--- src/rtl/stp16_frame_scheduler.sv ---
`default_nettype none
// ============================================================================
// Module   : stp16_frame_scheduler
// Brief    : Arbitrates meter/overlay frames into one STP16CPC26 driver with
//            coalescing, minimum update gap, overlay hold and periodic refresh.
// Revision : 1.0 - initial release
// ============================================================================
module stp16_frame_scheduler #(
    parameter int WIDTH          = 32,
    parameter int MIN_INTERVAL   = 1024,
    parameter int REFRESH_PERIOD = 65536,
    parameter int OVERLAY_HOLD   = 262144
) (
    input  logic             clk,
    input  logic             reset,
    input  logic             s0_valid,
    input  logic [WIDTH-1:0] s0_data,
    output logic             s0_ready,
    input  logic             s1_valid,
    input  logic [WIDTH-1:0] s1_data,
    output logic             s1_ready,
    output logic             drv_valid,
    output logic [WIDTH-1:0] drv_data,
    input  logic             drv_ready,
    output logic             overlay_active,
    output logic             drop
);

    localparam int GAP_W  = (MIN_INTERVAL > 1) ? $clog2(MIN_INTERVAL) : 1;
    localparam int REF_W  = (REFRESH_PERIOD > 1) ? $clog2(REFRESH_PERIOD) : 1;
    // Sized to hold the full reload value, which may be an exact power of two
    localparam int HOLD_W = (OVERLAY_HOLD > 0) ? $clog2(OVERLAY_HOLD + 1) : 1;

    localparam logic [GAP_W-1:0]  GAP_RELOAD  = GAP_W'(MIN_INTERVAL - 1);
    localparam logic [GAP_W-1:0]  GAP_ONE     = GAP_W'(1);
    localparam logic [REF_W-1:0]  REF_RELOAD  = REF_W'((REFRESH_PERIOD > 0) ? REFRESH_PERIOD - 1 : 0);
    localparam logic [REF_W-1:0]  REF_ONE     = REF_W'(1);
    localparam logic [HOLD_W-1:0] HOLD_RELOAD = HOLD_W'(OVERLAY_HOLD);
    localparam logic [HOLD_W-1:0] HOLD_ONE    = HOLD_W'(1);

    localparam logic [1:0] ST_IDLE  = 2'd0;
    localparam logic [1:0] ST_ISSUE = 2'd1;
    localparam logic [1:0] ST_GAP   = 2'd2;

    logic [1:0]        state_q, state_d;
    logic              s0_ready_q, s1_ready_q;
    logic              drv_valid_q, drv_valid_d;
    logic [WIDTH-1:0]  drv_data_q, drv_data_d;
    logic              overlay_active_q, overlay_active_d;
    logic              drop_q, drop_d;
    logic [WIDTH-1:0]  shadow_q, shadow_d;
    logic              dirty_q, dirty_d;
    logic [GAP_W-1:0]  gap_cnt_q, gap_cnt_d;
    logic [REF_W-1:0]  refresh_cnt_q, refresh_cnt_d;
    logic [HOLD_W-1:0] hold_cnt_q, hold_cnt_d;

    logic s0_take, s1_take, s0_store, frame_store;
    logic refresh_due, issue_req, launch, handshake;

    always_comb begin : p_accept
        s1_take          = s1_valid & s1_ready_q;
        s0_take          = s0_valid & s0_ready_q;
        s0_store         = s0_take & ~s1_take & (hold_cnt_q == '0);
        frame_store      = s1_take | s0_store;
        drop_d           = s0_take & ~s0_store;
        shadow_d         = shadow_q;
        if (s1_take) begin
            shadow_d = s1_data;
        end else if (s0_store) begin
            shadow_d = s0_data;
        end
        hold_cnt_d       = hold_cnt_q;
        if (s1_take) begin
            hold_cnt_d = HOLD_RELOAD;
        end else if (hold_cnt_q != '0) begin
            hold_cnt_d = hold_cnt_q - HOLD_ONE;
        end
        overlay_active_d = (hold_cnt_d != '0);
    end

    assign refresh_due = (REFRESH_PERIOD != 0) && (refresh_cnt_q == '0);
    assign issue_req   = (gap_cnt_q == '0) && (dirty_q || refresh_due);

    always_ff @(posedge clk) begin : p_state_reg
        if (reset) begin
            state_q <= ST_IDLE;
        end else begin
            state_q <= state_d;
        end
    end

    // The gap's final cycle may launch directly, so a handshake at T gives
    // the next drv_valid rise at T + MIN_INTERVAL + 1 at the earliest.
    always_comb begin : p_next_state
        state_d   = state_q;
        launch    = 1'b0;
        handshake = 1'b0;
        case (state_q)
            ST_IDLE: begin
                if (issue_req) begin
                    state_d = ST_ISSUE;
                    launch  = 1'b1;
                end
            end
            ST_ISSUE: begin
                if (drv_valid_q && drv_ready) begin
                    state_d   = ST_GAP;
                    handshake = 1'b1;
                end
            end
            ST_GAP: begin
                if (gap_cnt_q == '0) begin
                    if (issue_req) begin
                        state_d = ST_ISSUE;
                        launch  = 1'b1;
                    end else begin
                        state_d = ST_IDLE;
                    end
                end
            end
            default: state_d = ST_IDLE;
        endcase
    end

    always_comb begin : p_outputs
        drv_valid_d = (state_d == ST_ISSUE);
        drv_data_d  = launch ? shadow_q : drv_data_q;
    end

    // Dirty is cleared at launch, so any frame stored while the current one is
    // in flight (including the launch cycle itself) is sent after the gap.
    always_comb begin : p_counters
        dirty_d = launch ? frame_store : (dirty_q | frame_store);

        gap_cnt_d = gap_cnt_q;
        if (handshake) begin
            gap_cnt_d = GAP_RELOAD;
        end else if ((state_q == ST_GAP) && (gap_cnt_q != '0)) begin
            gap_cnt_d = gap_cnt_q - GAP_ONE;
        end

        refresh_cnt_d = refresh_cnt_q;
        if (handshake) begin
            refresh_cnt_d = REF_RELOAD;
        end else if ((state_q != ST_ISSUE) && (refresh_cnt_q != '0)) begin
            refresh_cnt_d = refresh_cnt_q - REF_ONE;
        end
    end

    always_ff @(posedge clk) begin : p_regs
        if (reset) begin
            s0_ready_q       <= 1'b0;
            s1_ready_q       <= 1'b0;
            drv_valid_q      <= 1'b0;
            drv_data_q       <= '0;
            overlay_active_q <= 1'b0;
            drop_q           <= 1'b0;
            shadow_q         <= '0;
            dirty_q          <= 1'b1;
            gap_cnt_q        <= '0;
            refresh_cnt_q    <= '0;
            hold_cnt_q       <= '0;
        end else begin
            s0_ready_q       <= 1'b1;
            s1_ready_q       <= 1'b1;
            drv_valid_q      <= drv_valid_d;
            drv_data_q       <= drv_data_d;
            overlay_active_q <= overlay_active_d;
            drop_q           <= drop_d;
            shadow_q         <= shadow_d;
            dirty_q          <= dirty_d;
            gap_cnt_q        <= gap_cnt_d;
            refresh_cnt_q    <= refresh_cnt_d;
            hold_cnt_q       <= hold_cnt_d;
        end
    end

    assign s0_ready       = s0_ready_q;
    assign s1_ready       = s1_ready_q;
    assign drv_valid      = drv_valid_q;
    assign drv_data       = drv_data_q;
    assign overlay_active = overlay_active_q;
    assign drop           = drop_q;

endmodule
`default_nettype wire

--- config.mk ---
export PLATFORM = ihp-sg13g2
export DESIGN_NAME = stp16_frame_scheduler
export DESIGN_NICKNAME = d
export VERILOG_FILES = /design/src/rtl/stp16_frame_scheduler.sv
export SDC_FILE = /design/constraint.sdc
export NUM_CORES = 1
export LEC_CHECK = 0
export ABC_AREA = 1
export BUFFER_PORTS_ARGS = -buffer_cell sg13g2_buf_4
export CAP_MARGIN = 20
export CORE_MARGIN = 24
export CORE_UTILIZATION = 40
export DETAILED_ROUTE_END_ITERATION = 10
export PLACE_DENSITY = 0.62
export SLEW_MARGIN = 20
export SYNTH_ARGS = -nofsm -noshare
export SYNTH_HDL_FRONTEND = slang
export SYNTH_SLANG_ARGS = --single-unit
--- constraint.sdc ---
create_clock -name clk -period 2.1 [get_ports clk]
set_input_delay 0 -clock clk [delete_from_list [all_inputs] [get_ports clk]]
set_output_delay 0 -clock clk [all_outputs]
set_load 0.01 [all_outputs]
--- ihp-sg13g2_excerpts/config.mk ---
# Excerpt of ihp-sg13g2/config.mk
# A value set with ?= is a default, which the design's own settings replace.
export DONT_USE_CELLS += \
sg13g2_lgcp_1 \
sg13g2_sighold \
sg13g2_slgcp_1 \
sg13g2_dfrbp_2
export CORE_MARGIN ?= 17.5
export PLACE_DENSITY ?= 0.65
export MIN_ROUTING_LAYER    ?= Metal2
export MAX_ROUTING_LAYER    ?= Metal5
--- ihp-sg13g2_excerpts/tech.lef ---
# Excerpt of ihp-sg13g2/lef/sg13g2_tech.lef
LAYER Metal2
  TYPE ROUTING ;
  DIRECTION VERTICAL ;
  PITCH 0.48 ;
  WIDTH 0.20 ;
END Metal2
LAYER Metal3
  TYPE ROUTING ;
  DIRECTION HORIZONTAL ;
  PITCH 0.42 ;
  WIDTH 0.20 ;
END Metal3
LAYER Metal4
  TYPE ROUTING ;
  DIRECTION VERTICAL ;
  PITCH 0.48 ;
  WIDTH 0.20 ;
END Metal4
LAYER Metal5
  TYPE ROUTING ;
  DIRECTION HORIZONTAL ;
  PITCH 0.42 ;
  WIDTH 0.20 ;
END Metal5
# Excerpt of ihp-sg13g2/lef/sg13g2_stdcell.lef
SITE CoreSite
  CLASS CORE ;
  SIZE 0.48 BY 3.78 ;
END CoreSite
--- ihp-sg13g2_excerpts/setRC.tcl ---
# Excerpt of ihp-sg13g2/setRC.tcl
# Resistance in kohm and capacitance in pF, per um of wire. Final timing uses extracted values instead.
set_layer_rc -layer Metal2 -resistance 2.53519E-03 -capacitance 1.69121E-04
set_layer_rc -layer Metal3 -resistance 1.54329E-03 -capacitance 1.82832E-04
set_layer_rc -layer Metal4 -resistance 6.31424E-04 -capacitance 1.66454E-04
set_layer_rc -layer Metal5 -resistance 6.84051E-04 -capacitance 8.57431E-05
set_wire_rc -signal -resistance 2.07259E-03 -capacitance 1.73072E-04
set_wire_rc -clock -resistance 2.48603E-03 -capacitance 1.44812E-04
--- ihp-sg13g2_excerpts/cells.lib ---
/* Excerpt of the cell library that the flow read, with its values unchanged. It holds, for a
   selection of cell families, the type with the most instances after synthesis of the first run. It
   also covers part of the worst setup path after layout of the first run. Some of that path's arcs
   have their delay table, with only the index points near the path's slews and loads. Other cells,
   attributes and tables are omitted. */
/* ihp-sg13g2/lib/sg13g2_stdcell_typ_1p20V_25C.lib */
library (sg13g2_stdcell_typ_1p20V_25C) {
  delay_model : table_lookup;
  capacitive_load_unit (1,pf);
  leakage_power_unit : "1pW";
  time_unit : "1ns";
  voltage_unit : "1V";
  nom_temperature : 25;
  nom_voltage : 1.2;
  operating_conditions (sg13g2_stdcell_typ_1p20V_25C) {
    process : 1;
    temperature : 25;
    voltage : 1.2;
  }
  lu_table_template (TIMING_DELAY_7x7ds1) {
    variable_1 : input_net_transition;
    variable_2 : total_output_net_capacitance;
  }
  cell (sg13g2_a21oi_1) {
    area : 9.072;
    cell_leakage_power : 114.477;
    pin (Y) {
      direction : "output";
      function : "!((A1*A2)+B1)";
    }
    pin (A1) {
      direction : "input";
      capacitance : 0.00301392;
    }
    pin (A2) {
      direction : "input";
      capacitance : 0.00304949;
    }
    pin (B1) {
      direction : "input";
      capacitance : 0.00287829;
    }
  }
  cell (sg13g2_buf_16) {
    area : 45.36;
    pin (X) {
      direction : "output";
      function : "A";
      timing () {
        related_pin : "A";
        timing_sense : positive_unate;
        timing_type : combinational;
        cell_rise (TIMING_DELAY_7x7ds1) {
          index_1 ("0.0186, 0.0966");
          index_2 ("0.001, 0.3744");
          values ( \
            "0.0559696, 0.129942", \
            "0.09361, 0.168776" \
          );
        }
      }
    }
    pin (A) {
      direction : "input";
      capacitance : 0.0170499;
    }
  }
  cell (sg13g2_dfrbpq_1) {
    area : 48.9888;
    cell_leakage_power : 510.516;
    pin (Q) {
      direction : "output";
      function : "IQ";
    }
    pin (CLK) {
      direction : "input";
      capacitance : 0.00276968;
    }
    pin (D) {
      direction : "input";
      capacitance : 0.00141962;
    }
    pin (RESET_B) {
      direction : "input";
      capacitance : 0.00508666;
    }
    ff (IQ,IQN) {
      clear : "RESET_B'";
      clocked_on : "CLK";
      next_state : "D";
    }
  }
  cell (sg13g2_dfrbpq_2) {
    area : 50.8032;
    pin (Q) {
      direction : "output";
      function : "IQ";
      timing () {
        related_pin : "CLK";
        timing_sense : non_unate;
        timing_type : rising_edge;
        cell_fall (TIMING_DELAY_7x7ds1) {
          index_1 ("0.0186, 0.0966");
          index_2 ("0.001, 0.0468");
          values ( \
            "0.166796, 0.229169", \
            "0.204373, 0.266674" \
          );
        }
      }
    }
    pin (CLK) {
      direction : "input";
      capacitance : 0.00277906;
    }
    pin (D) {
      direction : "input";
      capacitance : 0.00142328;
    }
    pin (RESET_B) {
      direction : "input";
      capacitance : 0.00513072;
    }
    ff (IQ,IQN) {
      clear : "RESET_B'";
      clocked_on : "CLK";
      next_state : "D";
    }
  }
  cell (sg13g2_inv_1) {
    area : 5.4432;
    cell_leakage_power : 63.0032;
    pin (Y) {
      direction : "output";
      function : "!(A)";
    }
    pin (A) {
      direction : "input";
      capacitance : 0.00286745;
    }
  }
  cell (sg13g2_inv_4) {
    area : 10.8864;
    pin (Y) {
      direction : "output";
      function : "!(A)";
      timing () {
        related_pin : "A";
        timing_sense : negative_unate;
        timing_type : combinational;
        cell_rise (TIMING_DELAY_7x7ds1) {
          index_1 ("0.0186, 0.0966");
          index_2 ("0.001, 0.0936");
          values ( \
            "0.01671, 0.0844096", \
            "0.031066, 0.126824" \
          );
        }
      }
    }
    pin (A) {
      direction : "input";
      capacitance : 0.0112211;
    }
  }
  cell (sg13g2_nand2_2) {
    area : 10.8864;
    pin (Y) {
      direction : "output";
      function : "!(A*B)";
      timing () {
        related_pin : "A";
        timing_sense : negative_unate;
        timing_type : combinational;
        cell_fall (TIMING_DELAY_7x7ds1) {
          index_1 ("0.0186, 0.0966");
          index_2 ("0.001, 0.0468");
          values ( \
            "0.027759, 0.128487", \
            "0.0486642, 0.169885" \
          );
        }
      }
    }
    pin (A) {
      direction : "input";
      capacitance : 0.00559162;
    }
    pin (B) {
      direction : "input";
      capacitance : 0.00571313;
    }
  }
  cell (sg13g2_nand2b_1) {
    area : 9.072;
    cell_leakage_power : 128.618;
    pin (Y) {
      direction : "output";
      function : "!(!A_N*B)";
    }
    pin (A_N) {
      direction : "input";
      capacitance : 0.00224218;
    }
    pin (B) {
      direction : "input";
      capacitance : 0.00302537;
    }
  }
  cell (sg13g2_nor2_2) {
    area : 10.8864;
    pin (Y) {
      direction : "output";
      function : "!(A+B)";
      timing () {
        related_pin : "A";
        timing_sense : negative_unate;
        timing_type : combinational;
        cell_rise (TIMING_DELAY_7x7ds1) {
          index_1 ("0.0186, 0.0966");
          index_2 ("0.001, 0.0234, 0.039");
          values ( \
            "0.0393946, 0.106203, 0.15156", \
            "0.0627281, 0.136898, 0.183051" \
          );
        }
      }
    }
    pin (A) {
      direction : "input";
      capacitance : 0.00580332;
    }
    pin (B) {
      direction : "input";
      capacitance : 0.00560432;
    }
  }
  cell (sg13g2_o21ai_1) {
    area : 9.072;
    cell_leakage_power : 126.64;
    pin (Y) {
      direction : "output";
      function : "!((A1+A2)*B1)";
    }
    pin (A1) {
      direction : "input";
      capacitance : 0.00337155;
    }
    pin (A2) {
      direction : "input";
      capacitance : 0.0033406;
    }
    pin (B1) {
      direction : "input";
      capacitance : 0.00320963;
    }
  }
}
Yosys cells after proc, flatten, opt, wreduce, memory -nomap -nowiden
Cells that the tools add are included.
{"block": "word_totals", "reg_bits": 116, "inputBits": 69, "wordCells": 63}
{"block": "classes", "bitwise": 9, "n_mux": 20, "addsub": 3, "n_eq_ne": 4, "reduce_logical": 16}
{"operator": "$mux 32", "count": 2}
{"operator": "$mux 19", "count": 2}
{"operator": "$reduce_bool 19->1", "count": 2}
{"operator": "$mux 16", "count": 2}
{"operator": "$mux 10", "count": 2}
{"operator": "$logic_not 19->1", "count": 1}
{"operator": "$sub 19x1->19 const B", "count": 1}
{"operator": "$logic_not 16->1", "count": 1}
{"operator": "$reduce_bool 16->1", "count": 1}
{"operator": "$sub 16x1->16 const B", "count": 1}
{"operator": "$logic_not 10->1", "count": 1}
{"operator": "$reduce_bool 10->1", "count": 1}
{"operator": "$sub 10x1->10 const B", "count": 1}
{"operator": "$mux 1", "count": 7}
{"operator": "$mux 2", "count": 3}
{"operator": "$pmux 2 s3", "count": 1}
{"operator": "$reduce_bool 2->1", "count": 3}
{"operator": "$and 1x1->1", "count": 5}
{"operator": "$eq 2x1->1 const B", "count": 2}
{"operator": "$logic_and 1x1->1", "count": 4}
{"operator": "$eq 2x2->1 const B", "count": 1}
{"operator": "$logic_not 2->1", "count": 1}
{"operator": "$ne 2x1->1 const B", "count": 1}
{"operator": "$not 1->1", "count": 2}
{"operator": "other kinds (3)", "count": 4}

Depth between registers and ports, before layout
Gate-level depths: netlist of the first run.
{"block": "logic_depth", "depth_word": 7, "ltp_mapped": 17}

Worst setup path before layout of the first run
Ideal clock, no wire load.
{"block": "synth_timing", "kind": "reg-to-reg", "start": "register hold_cnt_q[0]", "end": "register shadow_q[10]", "path_stages_with_launch": 16, "slack_ps": 172, "setup_time_ps": 122, "t_arrival_ps": 1807, "path_cell_list": "dfrbpq_1 nor2_2 nand4_1 nor3_2 nand4_1 nor3_2 nand4_1 buf_4 nor3_2 nor2b_2 inv_4 nand2_2 inv_8 buf_16 o21ai_1 a21oi_2"}
{"block": "synth_via", "elab_chain_len": 3}
{"item": "start, declared", "line": "55", "rtl": "logic [HOLD_W-1:0] hold_cnt_q, hold_cnt_d;"}
{"item": "start signal, assigned", "line": "174", "rtl": "hold_cnt_q <= hold_cnt_d;"}
{"item": "$logic_not 19->1", "line": "63", "rtl": "s0_store = s0_take & ~s1_take & (hold_cnt_q == '0);"}
{"item": "$and 1x1->1", "line": "63"}
{"item": "$reduce_bool 2->1 (no source line)"}
{"item": "end signal, assigned", "line": "170", "rtl": "shadow_q <= shadow_d;"}
{"item": "end, declared", "line": "51", "rtl": "logic [WIDTH-1:0] shadow_q, shadow_d;"}
Every way passes these cells.
A chain may end at the register's enable or synchronous reset.

Worst setup path after layout of the first run
{"block": "layout_timing", "start": "register hold_cnt_q[0]", "end": "register shadow_q[17]"}
The elaborated chain is that of the path after synthesis.

Cells and area after synthesis of the first run, for the excerpt's cell types
{"lib_cell": "o21ai_1", "count": 122, "total_area_um2": 1106.8}
{"lib_cell": "dfrbpq_1", "count": 115, "total_area_um2": 5633.7}
{"lib_cell": "a21oi_1", "count": 75, "total_area_um2": 680.4}
{"lib_cell": "inv_1", "count": 70, "total_area_um2": 381.0}
{"lib_cell": "nand2b_1", "count": 41, "total_area_um2": 372.0}
{"lib_cell": "nand2_2", "count": 4, "total_area_um2": 43.5}
{"lib_cell": "nor2_2", "count": 4, "total_area_um2": 43.5}
{"lib_cell": "buf_16", "count": 3, "total_area_um2": 136.1}
{"lib_cell": "inv_4", "count": 1, "total_area_um2": 10.9}
{"lib_cell": "other types (22)", "count": 187, "total_area_um2": 1992.2}
{"lib_cell": "all cells", "count": 622, "total_area_um2": 10400.1}

Slew, load and delay along the final worst setup path of the first run
Extracted parasitics: loads include the wires, and delays are computed at the effective capacitance, not at the whole load.
{"block": "layout_path_start", "kind": "reg-to-reg", "launch_clock_arrival_ns": 0.3650}
{"lib_cell": "dfrbpq_2", "arc": "CLK->Q", "edges": "rise->fall", "wire_delay_in_ns": 0.0000, "input_transition_ns": 0.0231, "fanout": 4, "load_pF": 0.0208, "arc_delay_ns": 0.1959, "t_out_ns": 0.5608}
{"lib_cell": "nor2_2", "arc": "A->Y", "edges": "fall->rise", "wire_delay_in_ns": 0.0001, "input_transition_ns": 0.0445, "fanout": 3, "load_pF": 0.0116, "arc_delay_ns": 0.0798, "t_out_ns": 0.6408}
{"lib_cell": "nand4_1", "arc": "C->Y", "edges": "rise->fall", "wire_delay_in_ns": 0.0002, "input_transition_ns": 0.0687, "fanout": 2, "load_pF": 0.0104, "arc_delay_ns": 0.1711, "t_out_ns": 0.8121}
{"lib_cell": "nor3_2", "arc": "B->Y", "edges": "fall->rise", "wire_delay_in_ns": 0.0002, "input_transition_ns": 0.1463, "fanout": 2, "load_pF": 0.0071, "arc_delay_ns": 0.1275, "t_out_ns": 0.9397}
{"lib_cell": "nand4_1", "arc": "A->Y", "edges": "rise->fall", "wire_delay_in_ns": 0.0000, "input_transition_ns": 0.0917, "fanout": 2, "load_pF": 0.0115, "arc_delay_ns": 0.1688, "t_out_ns": 1.1085}
{"lib_cell": "nor3_2", "arc": "B->Y", "edges": "fall->rise", "wire_delay_in_ns": 0.0001, "input_transition_ns": 0.1613, "fanout": 2, "load_pF": 0.0084, "arc_delay_ns": 0.1370, "t_out_ns": 1.2456}
{"lib_cell": "nand4_1", "arc": "C->Y", "edges": "rise->fall", "wire_delay_in_ns": 0.0001, "input_transition_ns": 0.1006, "fanout": 2, "load_pF": 0.0115, "arc_delay_ns": 0.1910, "t_out_ns": 1.4367}
{"lib_cell": "nor3_2", "arc": "B->Y", "edges": "fall->rise", "wire_delay_in_ns": 0.0002, "input_transition_ns": 0.1588, "fanout": 2, "load_pF": 0.0093, "arc_delay_ns": 0.1406, "t_out_ns": 1.5775}
{"lib_cell": "nor2b_2", "arc": "A->Y", "edges": "rise->fall", "wire_delay_in_ns": 0.0001, "input_transition_ns": 0.1050, "fanout": 4, "load_pF": 0.0287, "arc_delay_ns": 0.0921, "t_out_ns": 1.6697}
{"lib_cell": "inv_4", "arc": "A->Y", "edges": "fall->rise", "wire_delay_in_ns": 0.0002, "input_transition_ns": 0.0696, "fanout": 3, "load_pF": 0.0142, "arc_delay_ns": 0.0383, "t_out_ns": 1.7082}
{"lib_cell": "nand2_2", "arc": "A->Y", "edges": "rise->fall", "wire_delay_in_ns": 0.0001, "input_transition_ns": 0.0301, "fanout": 2, "load_pF": 0.0284, "arc_delay_ns": 0.0926, "t_out_ns": 1.8009}
{"lib_cell": "inv_8", "arc": "A->Y", "edges": "fall->rise", "wire_delay_in_ns": 0.0005, "input_transition_ns": 0.1004, "fanout": 8, "load_pF": 0.0582, "arc_delay_ns": 0.0597, "t_out_ns": 1.8611}
{"lib_cell": "buf_16", "arc": "A->X", "edges": "rise->rise", "wire_delay_in_ns": 0.0014, "input_transition_ns": 0.0494, "fanout": 8, "load_pF": 0.0564, "arc_delay_ns": 0.0814, "t_out_ns": 1.9440}
{"lib_cell": "buf_8", "arc": "A->X", "edges": "rise->rise", "wire_delay_in_ns": 0.0018, "input_transition_ns": 0.0285, "fanout": 8, "load_pF": 0.0380, "arc_delay_ns": 0.0750, "t_out_ns": 2.0208}
{"lib_cell": "buf_4", "arc": "A->X", "edges": "rise->rise", "wire_delay_in_ns": 0.0006, "input_transition_ns": 0.0315, "fanout": 5, "load_pF": 0.0346, "arc_delay_ns": 0.1052, "t_out_ns": 2.1266}
{"lib_cell": "a21oi_2", "arc": "A1->Y", "edges": "rise->fall", "wire_delay_in_ns": 0.0003, "input_transition_ns": 0.0498, "fanout": 1, "load_pF": 0.0034, "arc_delay_ns": 0.0527, "t_out_ns": 2.1795}
{"block": "layout_capture", "t_arrival_ns": 2.1795, "required_ns": 2.3424, "slack_ns": 0.1629}

==> flow_summary.ini, run 1 <==
[setup_path]
critPathTopFamily = simple AND/OR/NAND/NOR gates
critPathMaxStageDelay_ps = 200
r2r_end = shadow_q[17]$_SDFFE_PP0P_
r2r_cells = 15
timing.rr.start = hold_cnt_q[0]$_SDFF_PP0_
path_buf_inv = 5
arrival_ps = 2180
path_max_fanout = 8
crit_chain = nor2_2, nand4_1, nor3_2, nand4_1, nor3_2, nand4_1, nor3_2, nor2b_2, inv_4, nand2_2, inv_8, buf_16, buf_8, buf_4, a21oi_2
rrSetupSlack_ps = 160
end_kind = register
worst_setup_path_start_kind = register
critPathKind = register to register
crit_slowest_cell = dfrbpq_2
cp.depth = 15
cp_data_required_time_ps = 2340

[placed_design]
port_buffers = 105
dpl.hpwl_um = 15600
place_congestion = 0.578
dp_cells = 872

[synthesis]
synth_cell_types = 31
synth_area_leaders = dfrbpq_1, o21ai_1, a21oi_1
yosysTopAreaCell = dfrbpq_1
syn_area_per_cell_um2 = 16.7
netlist_area_um2 = 10400
ys_ff_latch = 115
ys_seq_area_share_pct = 54.2
syn_inst = 622
synth_warnings = 1
ys.flop_type = dfrbpq_1
synth_top_cell_area_share_pct = 54.2

[timing]
timing.slew.headroom_pct = 93.0
hold_viol = 0
fmax_ghz = 0.516
drv_fanout = 1
worst_pin_slew_ps = 176
slew_viol_final = 0
finalCritPeriodShare_pct = 92.2
rsz0062_at_grt = true
finalCriticalPeriod_ps = 1940
clock_skew_ps = 6.83
setup_viol = 0

[floorplan]
io_pins = 106
core_area_um2 = 25500
fp.dieW_um = 209
die_h_um = 209
row_count = 42
tap_cells = 0
die_area_um2 = 43800
initial_utilization_pct = 40.7

[finish]
regArea_um2 = 5640
layout_commonest_cell = o21ai_1
final_cell_mix = o21ai_1, tiehi, dfrbpq_1, buf_4, inv_1
fillers = 1291
multi_input_area_um2 = 3860
antenna_cells = 0
finalNonFillerCells = 1012
areaGrowthSynthToFinish_pct = 50.9
drive_gt1_share_pct = 22.3
nNetsFinal = 1070

[route]
wl_metal2_um = 11400
drc_errors = 0
drt_first_pass_iters = 4
wl_metal3_um = 9330
routed_via_density = 5.06
vias = 5123
post_drt_wl_per_cell_um = 21.0
wl_metal4_um = 492
drtAntennaViolNets = 0
drt-initial-drc-count = 187
wl_um = 21200

[grt]
grtUsageTotal_pct = 6.53
grt_pass1_wl_um = 33700
grt_max_degree = 17
antenna_found_initial = 0
grt.overflow.total = 0
grt_pass1_vias = 5371

[clocking]
cts_buffers = 49
clockRootBuffer = buf_8
clk-insertion-delay-late_ps = 370
htree_levels = 5
cts.reportedPaths.clkPinSlew_ps = 20
cts.sink_count = 115
cts_tree = done
cts_buffer_depth = 3

[power]
power_leakage_nw = 753
p_total_mw = 10.3
power.density_nw_per_um2 = 657
ir_drop_mv = 12.9

[hold_path]
hold-path-endpoint = overlay_active$_SDFF_PP0_
hold_depth = 6
worstHoldStart = s1_valid
hold_class = input pin to register

[status]
violations = fanout limit
status = finished, violations left

[flow_run]
cap_violations = 0
## through the flow
stage / hold WS (ps) / TNS (ps) / cell area, µm² / utilization, % / setup slack, ps
final: 75.6 / 0 / 15700 / 61.5 / 163
after global routing: 76.7 / -132 / 15700 / 61.5 / -18.2
after CTS: 30.9 / -1.36 / 15500 / 60.6 / -1.36
after detailed placement: 184 / -3.39 / 12800 / 50.2 / -3.39
after global placement: 180 / 0 / 12800 / 50.2 / 92.1
after floorplan: 105 / 0 / 11200 / - / 172
## worst max path at each step
stage	from	to	slack, ps
floorplan	hold_cnt_q[0]$_SDFF_PP0_	shadow_q[10]$_SDFFE_PP0P_	170
global placement	refresh_cnt_q[2]$_SDFFE_PP0P_	drv_data[24]$_SDFFE_PP0P_	90
detailed placement	refresh_cnt_q[0]$_SDFFE_PP0P_	drv_data[24]$_SDFFE_PP0P_	-3
CTS	refresh_cnt_q[0]$_SDFFE_PP0P_	drv_data[24]$_SDFFE_PP0P_	-1
global route	hold_cnt_q[1]$_SDFF_PP0_	shadow_q[17]$_SDFFE_PP0P_	-20
finish	hold_cnt_q[0]$_SDFF_PP0_	shadow_q[17]$_SDFFE_PP0P_	160
## synthesized netlist by cell type (5+ instances only)
master,count
nor2_1,31
o21ai_1,122
nand2_1,32
nand2b_1,41
a21oi_1,75
buf_4,9
nor3_1,10
a21oi_2,29
dfrbpq_1,115
a221oi_1,5
and3_1,11
inv_1,70
buf_1,19
xnor2_1,8
## cells by family (layout without fill, tap and decap cells)
group | Yosys count | in the layout | share of synthesized area [%]
XOR/XNOR | 11 | 11 | 1.54
flip-flops | 115 | 115 | 54.2
AO/OA/AOI/OAI | 231 | 231 | 21.9
buffers and inverters | 111 | 387 | 9.09
other | 1 | 115 | 0.0698
AND/OR/NAND/NOR | 153 | 153 | 13.2
## metal layers
layer,GRT usage (%),part of all wire [%],vias up
Metal1,-,-,2827
Metal2,16.0,54,2195
Metal3,10.6,44,99
Metal4,0,2.3,2
Metal5,0,0.024,-
## flip-flops by register name, summed over array words and instances (netlist names)
register	count
drv_data	32
shadow_q	32
hold_cnt_q	19
refresh_cnt_q	16
gap_cnt_q	10
state_q	2
dirty_q	1
drop	1
overlay_active	1
s1_ready	1
## worst min-delay path, cell delays in order
cell and delay, ps:
buf_4 80, a221oi_1 80, nand2_1 50, nor2_2 40, nor2b_2 70, nor2b_1 50
## cell type report
type	count	share of cell area, %
tie cells	115	5.32
flip-flops and latches	115	35.9
multi-input cells	395	24.6
clock buffers	49	9.58
inverters	72	2.61
clock inverters	13	0.451
repair buffers	253	21.5
## where the power goes
group | internal, mW | total, mW | switching (mW)
clock network | 2.27 | 3.14 | 0.872
registers | 3.91 | 4.16 | 0.254
logic | 1.40 | 3.01 | 1.61
## timing repair
action,4_1_cts,5_1_grt
hold buffers,67,0
gates resized for setup,0,26
pin swaps,0,9
hold endpoints to repair,49,0
setup buffers,0,11
setup endpoints to repair,1,60
No activity file was read; power rests on OpenSTA's default activity.
==> run 2, diff against run 1 <==
--- a/config.mk
+++ b/config.mk
@@ -5,9 +5,9 @@
 export SDC_FILE = /design/constraint.sdc
 export NUM_CORES = 1
 export LEC_CHECK = 0
-export ABC_AREA = 1
 export BUFFER_PORTS_ARGS = -buffer_cell sg13g2_buf_4
 export CAP_MARGIN = 20
+export CORE_ASPECT_RATIO = 1.1
 export CORE_MARGIN = 24
 export CORE_UTILIZATION = 40
 export DETAILED_ROUTE_END_ITERATION = 10
==> run 2 against run 1 <==
  * The flow still finishes with violations (fanout limit)
  * Synthesized cell count increased by 0.96%
  * Global-route usage up 0.65 points
  * Hold slack better by 190 ps
  * Combinational power is 16% lower
  * Worst setup slack improved by 2.4 ps
  * Clock power about the same
  * Synthesized area rose by 3.2%
  * Clock skew is 1.2 ps higher
  * Maximum frequency rose by 0.12%
  * Wire length is 12% higher
  * Largest power group unchanged
  * Highest routed layer is now Metal4
==> flow_summary.ini, run 2 <==
[status]
status = finished, violations left
violations = fanout limit

[setup_path]
rrSetupSlack_ps = 170
crit_slowest_cell = dlygate4sd3_1
crit_chain = nor4_2, nand3_1, buf_1, buf_1, buf_1, nor4_1, a21oi_1, a21oi_1, dlygate4sd3_1
path_buf_inv = 4
arrival_ps = 2180
critPathMaxStageDelay_ps = 390
path_max_fanout = 8
critPathKind = register to register
worst_setup_path_start_kind = register
timing.rr.start = hold_cnt_q[3]$_SDFF_PP0_
critPathTopFamily = buffers and inverters
end_kind = register
crit_top_cell = buf_1
crit_start = hold_cnt_q[3]$_SDFF_PP0_
cp_data_required_time_ps = 2350

[timing]
setup_viol = 0
drv_fanout = 1
slew_viol_final = 0
rsz0062_at_grt = false
finalSetupTns_ps = 0
timing.slew.headroom_pct = 86.5
fin_ws_ps = 165
worst_pin_slew_ps = 338
finalCriticalPeriod_ps = 1930
finalCritPeriodShare_pct = 92.1
clock_skew_ps = 7.98
hold_viol = 0
fmax_ghz = 0.517

[floorplan]
row_count = 44
core_area_um2 = 25900
die_area_um2 = 44900
io_pins = 106
die_h_um = 220
fp.dieW_um = 204
tap_cells = 0
initial_utilization_pct = 41.4

[synthesis]
synth_compound_area_share_pct = 13.4
ys_seq_area_share_pct = 52.5
synth_area_leaders = dfrbpq_1, a21oi_1, nor2b_1
synth.most_common_cell = dfrbpq_1
synth_warnings = 1
syn_area_per_cell_um2 = 17.1
yosys-top-cells-count = dfrbpq_1, a21oi_1, nor2b_1
yosysTopAreaCell = dfrbpq_1
synthMuxAreaShare_pct = 5.75
synth_comb_area_leader = simple AND/OR/NAND/NOR gates
syn_inst = 628
ys_ff_latch = 115
ys.flop_type = dfrbpq_1
netlist_area_um2 = 10700
synth_top_cell_area_share_pct = 52.5
synth_xor_area_share_pct = 2.70
yosys.area_share.simple_pct = 18.9
synth_cell_types = 32

[route]
wl_metal4_um = 519
vias = 5355
wl_metal2_um = 13000
wl_um = 23700
routed_via_density = 5.40
drt_first_pass_iters = 4
drc_errors = 0
drtAntennaViolNets = 0
post_drt_wl_per_cell_um = 23.9
drt-initial-drc-count = 219
wl_metal3_um = 10200

[finish]
areaGrowthSynthToFinish_pct = 47.3
final_cell_mix = dfrbpq_1, tiehi, buf_4, a21oi_1, nor2b_1
nNetsFinal = 1050
antenna_cells = 0
drive_gt1_share_pct = 16.5
final_core_util_pct = 60.9

[clocking]
htree_levels = 5
clockRootBuffer = buf_8
cts_buffers = 49
postCtsSetupRepairBufs = 0
cts_buffer_depth = 3
cts.reportedPaths.clkPinSlew_ps = 20
cts_tree = done
cts.sink_count = 115
clk-insertion-delay-late_ps = 370

[placed_design]
port_buffers = 105
dpl.hpwl_um = 17900
place_congestion = 0.543
place_ws_ps = 381

[power]
power_leakage_nw = 755
power.density_nw_per_um2 = 609
p_total_mw = 9.63
ir_drop_mv = 9.27

[grt]
grtUsageTotal_pct = 7.17
grt_pass1_vias = 5703
grt.overflow.total = 0
grt_pass1_wl_um = 37400
grt_max_degree = 17
antenna_found_initial = 0

[hold_path]
worstHoldStart = s1_valid
hold_class = input pin to register

[flow_run]
cap_violations = 0
run 2: changes by cell type in the layout (fill, tap and decap cells not counted), moves of 10 or more:
cell	change
nor4_1	+40
or2_1	+10
nand2b_1	-36
a21oi_1	+22
o21ai_1	-76
inv_1	-29
nor2b_1	+67
nand2_1	-18
a21oi_2	-28
mux2_1	+34
run 2: path summary, 6_finish.rpt:
check / endpoint / cells after the start
hold / removal: dirty_q$_SDFF_PP1_ / 4
hold reg to reg: gap_cnt_q[8]$_SDFFE_PP0P_ / 2
setup / recovery: shadow_q[21]$_SDFFE_PP0P_ / 9
setup reg to reg: shadow_q[21]$_SDFFE_PP0P_ / 9
run 2: repair_timing:
| item | 4_1_cts | 5_1_grt |
|---|---|---|
| endpoints found under the hold margin | 45 | 0 |
| hold buffers | 69 | 0 |
| resized for setup | 0 | 4 |
| setup endpoints to repair | 0 | 14 |
run 2: cell families (layout without fill, tap and decap cells):
family,Yosys count,after routing
AOI/OAI and AO/OA,153,153
xor gates and xnor gates,20,20
buffers and inverters,95,345
DFF,115,115
muxes,34,34
other,1,115
and+or+nand+nor,210,210
run 2: cell type report:
| type | count | area (µm²) |
|---|---|---|
| clock buffers | 49 | 1500 |
| clock inverters | 13 | 70.8 |
| fillers | 1361 | 10100 |
| inverters | 41 | 223 |
| multi-input cells | 417 | 4400 |
| flip-flops and latches | 115 | 5630 |
| tie cells | 115 | 835 |
| repair buffers | 242 | 3150 |
run 2: layer usage:
layer / share of wire [%] / GRT usage (%) / up-vias
Metal1: - / - / 2871
Metal2: 55 / 18.8 / 2400
Metal3: 43 / 10.7 / 84
Metal4: 2.2 / 0.0589 / 0
Metal5: 0 / 0 / -
run 2: worst reg2reg max path, stage delays in order, from the launching register on:
cell and delay (ps):
dfrbpq_1 210, nor4_2 240, nand3_1 170, buf_1 150, buf_1 170, buf_1 170
nor4_1 160, a21oi_1 70, a21oi_1 100, dlygate4sd3_1 390
run 2: metrics by stage:
step | hold slack [ps] | cells | cell area (µm²)
after floorplan | 93.2 | 742 | 11600
after global placement | 181 | 861 | 13100
after detailed placement | 185 | 861 | 13100
after CTS | 239 | 992 | 15800
after global routing | 266 | 992 | 15800
final | 265 | 992 | 15800
run 2: power breakdown:
part | total (mW) | internal, mW | switching (mW)
registers | 3.93 | 3.67 | 0.261
clock network | 3.17 | 2.27 | 0.895
logic | 2.53 | 1.28 | 1.25
==> run 3, diff against run 2 <==
--- a/config.mk
+++ b/config.mk
@@ -10,9 +10,10 @@
 export CORE_ASPECT_RATIO = 1.1
 export CORE_MARGIN = 24
 export CORE_UTILIZATION = 40
+export CTS_BUF_LIST = sg13g2_buf_8 sg13g2_buf_16
 export DETAILED_ROUTE_END_ITERATION = 10
-export PLACE_DENSITY = 0.62
 export SLEW_MARGIN = 20
 export SYNTH_ARGS = -nofsm -noshare
 export SYNTH_HDL_FRONTEND = slang
 export SYNTH_SLANG_ARGS = --single-unit
+export TNS_END_PERCENT = 10
==> run 3 against run 2 <==
  * The run still ends with fanout limit unresolved
  * Critical endpoint is now shadow_q[8]$_SDFFE_PP0P_
  * Final area is 0.18% higher
  * Clock skew grew 2.4 ps
  * Utilization up 0.11 points
==> flow_summary.ini, run 3 (synthesized netlist as in run 2, its figures left out) <==
[status]
status = finished, violations left
violations = fanout limit

[route]
wl_metal4_um = 719
drt_first_pass_iters = 5
wl_um = 23600
wl_metal3_um = 9710
drtAntennaViolNets = 0
vias = 5451
drc_errors = 0
post_drt_wl_per_cell_um = 23.9
drt-initial-drc-count = 356
wl_metal2_um = 13200
routed_via_density = 5.50

[placed_design]
dpl.hpwl_um = 17300
port_buffers = 105
place_congestion = 0.549
place_ws_ps = 382

[power]
clock_power_share_pct = 32.8
power_leakage_nw = 763
pwr-share-comb_pct = 26.3
p_switching_mw = 2.39
internal_power_mw = 7.22
ir_drop_mv = 7.43
netSwitchingFraction_pct = 24.9
power.density_nw_per_um2 = 606
sequentialPowerShare_pct = 40.9

[finish]
areaGrowthSynthToFinish_pct = 47.6
nNetsFinal = 1049
regArea_um2 = 5630
drive_gt1_share_pct = 16.5
multi_input_area_um2 = 4390
antenna_cells = 0
final_cell_mix = dfrbpq_1, tiehi, buf_4, a21oi_1, dlygate4sd3_1
fillers = 1326

[setup_path]
critPathKind = register to register
arrival_ps = 2190
cp_data_required_time_ps = 2350
worst_setup_path_start_kind = register
end_kind = register
path_max_fanout = 8

[timing]
rsz0062_at_grt = false
fin_ws_ps = 155
setup_viol = 0
finalSetupTns_ps = 0
drv_fanout = 1
hold_slack_ps = 279
worst_pin_slew_ps = 345
timing.slew.headroom_pct = 86.3
fmax_ghz = 0.514
hold_viol = 0
finalCritPeriodShare_pct = 92.6
clock_skew_ps = 10.3
slew_viol_final = 0
finalCriticalPeriod_ps = 1940

[clocking]
clk-insertion-delay-late_ps = 370
cts_tree = done
cts_buffers = 49
clockRootBuffer = buf_8
cts.reportedPaths.clkPinSlew_ps = 20
cts.sink_count = 115
htree_levels = 5
cts_buffer_depth = 3

[floorplan]
row_count = 44
core_area_um2 = 25900
fp.dieW_um = 204
die_area_um2 = 44900
die_h_um = 220
tap_cells = 0
initial_utilization_pct = 41.4
io_pins = 106

[grt]
grt_max_degree = 17
grt_pass1_wl_um = 36900
grt.overflow.total = 0
grt_pass1_vias = 5515
antenna_found_initial = 0
grtUsageTotal_pct = 7.14

[hold_path]
hold_class = input pin to register

[flow_run]
cap_violations = 0
## run 3: cell types whose count changed in the layout (fill, tap and decap cells not counted), sizes merged
cell,delta
dlygate4sd3,+4
buf,-5
## run 3: path summary, 6_finish.rpt
kind | from | end | slack (ps) | cells after the start
worst max-delay path | hold_cnt_q[2]$_SDFF_PP0_ | shadow_q[8]$_SDFFE_PP0P_ | 160 | 9
worst min-delay path | s0_data[17] | shadow_q[17]$_SDFFE_PP0P_ | 280 | 6
worst max register to register | hold_cnt_q[2]$_SDFF_PP0_ | shadow_q[8]$_SDFFE_PP0P_ | 160 | 9
worst min register to register | hold_cnt_q[15]$_SDFF_PP0_ | hold_cnt_q[15]$_SDFF_PP0_ | 300 | 2
## run 3: worst max-delay path: stages, from the launching register on
cell           delay [ps]
dfrbpq_1              190
nor4_2                230
nand3_1               160
buf_2                 170
buf_1                 160
buf_1                 180
nor4_1                180
a21oi_1                80
a21oi_1               100
dlygate4sd3_1         380
## run 3: repair_timing
item / CTS / global route
hold buffers: 73 / 0
endpoints found under the hold margin: 48 / 0
setup endpoints to repair: 0 / 16
setup buffers: 0 / 2
resized for setup: 0 / 2
## run 3: metrics by stage
stage          area (µm²)  std cells  power, mW  utilization (%)
6_report            15800        991       9.61             61.1
5_1_grt             15800        991       10.0             61.1
4_1_cts             15800        989       9.61             60.9
3_5_place_dp        13000        854       6.29             50.3
3_3_place_gp        13000        854       6.22             50.3
2_1_floorplan       11600        742       5.77                -
## run 3: per-layer routing
| metal | vias to the layer above | track usage (%) | share of wire [%] |
|---|---|---|---|
| Metal3 | 132 | 10.6 | 41 |
| Metal2 | 2438 | 18.8 | 56 |
| Metal1 | 2879 | - | - |
| Metal4 | 2 | 0.0688 | 3.0 |
| Metal5 | - | 0 | 0.013 |
## run 3: cell type report
class / count / share of cell area, %
sequential: 115 / 35.6
clock buffer: 49 / 9.49
timing repair buffer: 241 / 20.1
clock inverter: 13 / 0.447
multi-input combinational: 417 / 27.7
inverter: 41 / 1.41
tie: 115 / 5.27
## run 3: power by group through the flow
stage / Clock (mW) / Combinational [mW] / Sequential (mW)
after floorplan: 0 / 1.88 / 3.89
after global placement: 0 / 2.29 / 3.93
after detailed placement: 0 / 2.35 / 3.95
after CTS: 3.18 / 2.49 / 3.93
after global routing: 3.31 / 2.75 / 3.98
final: 3.15 / 2.52 / 3.93
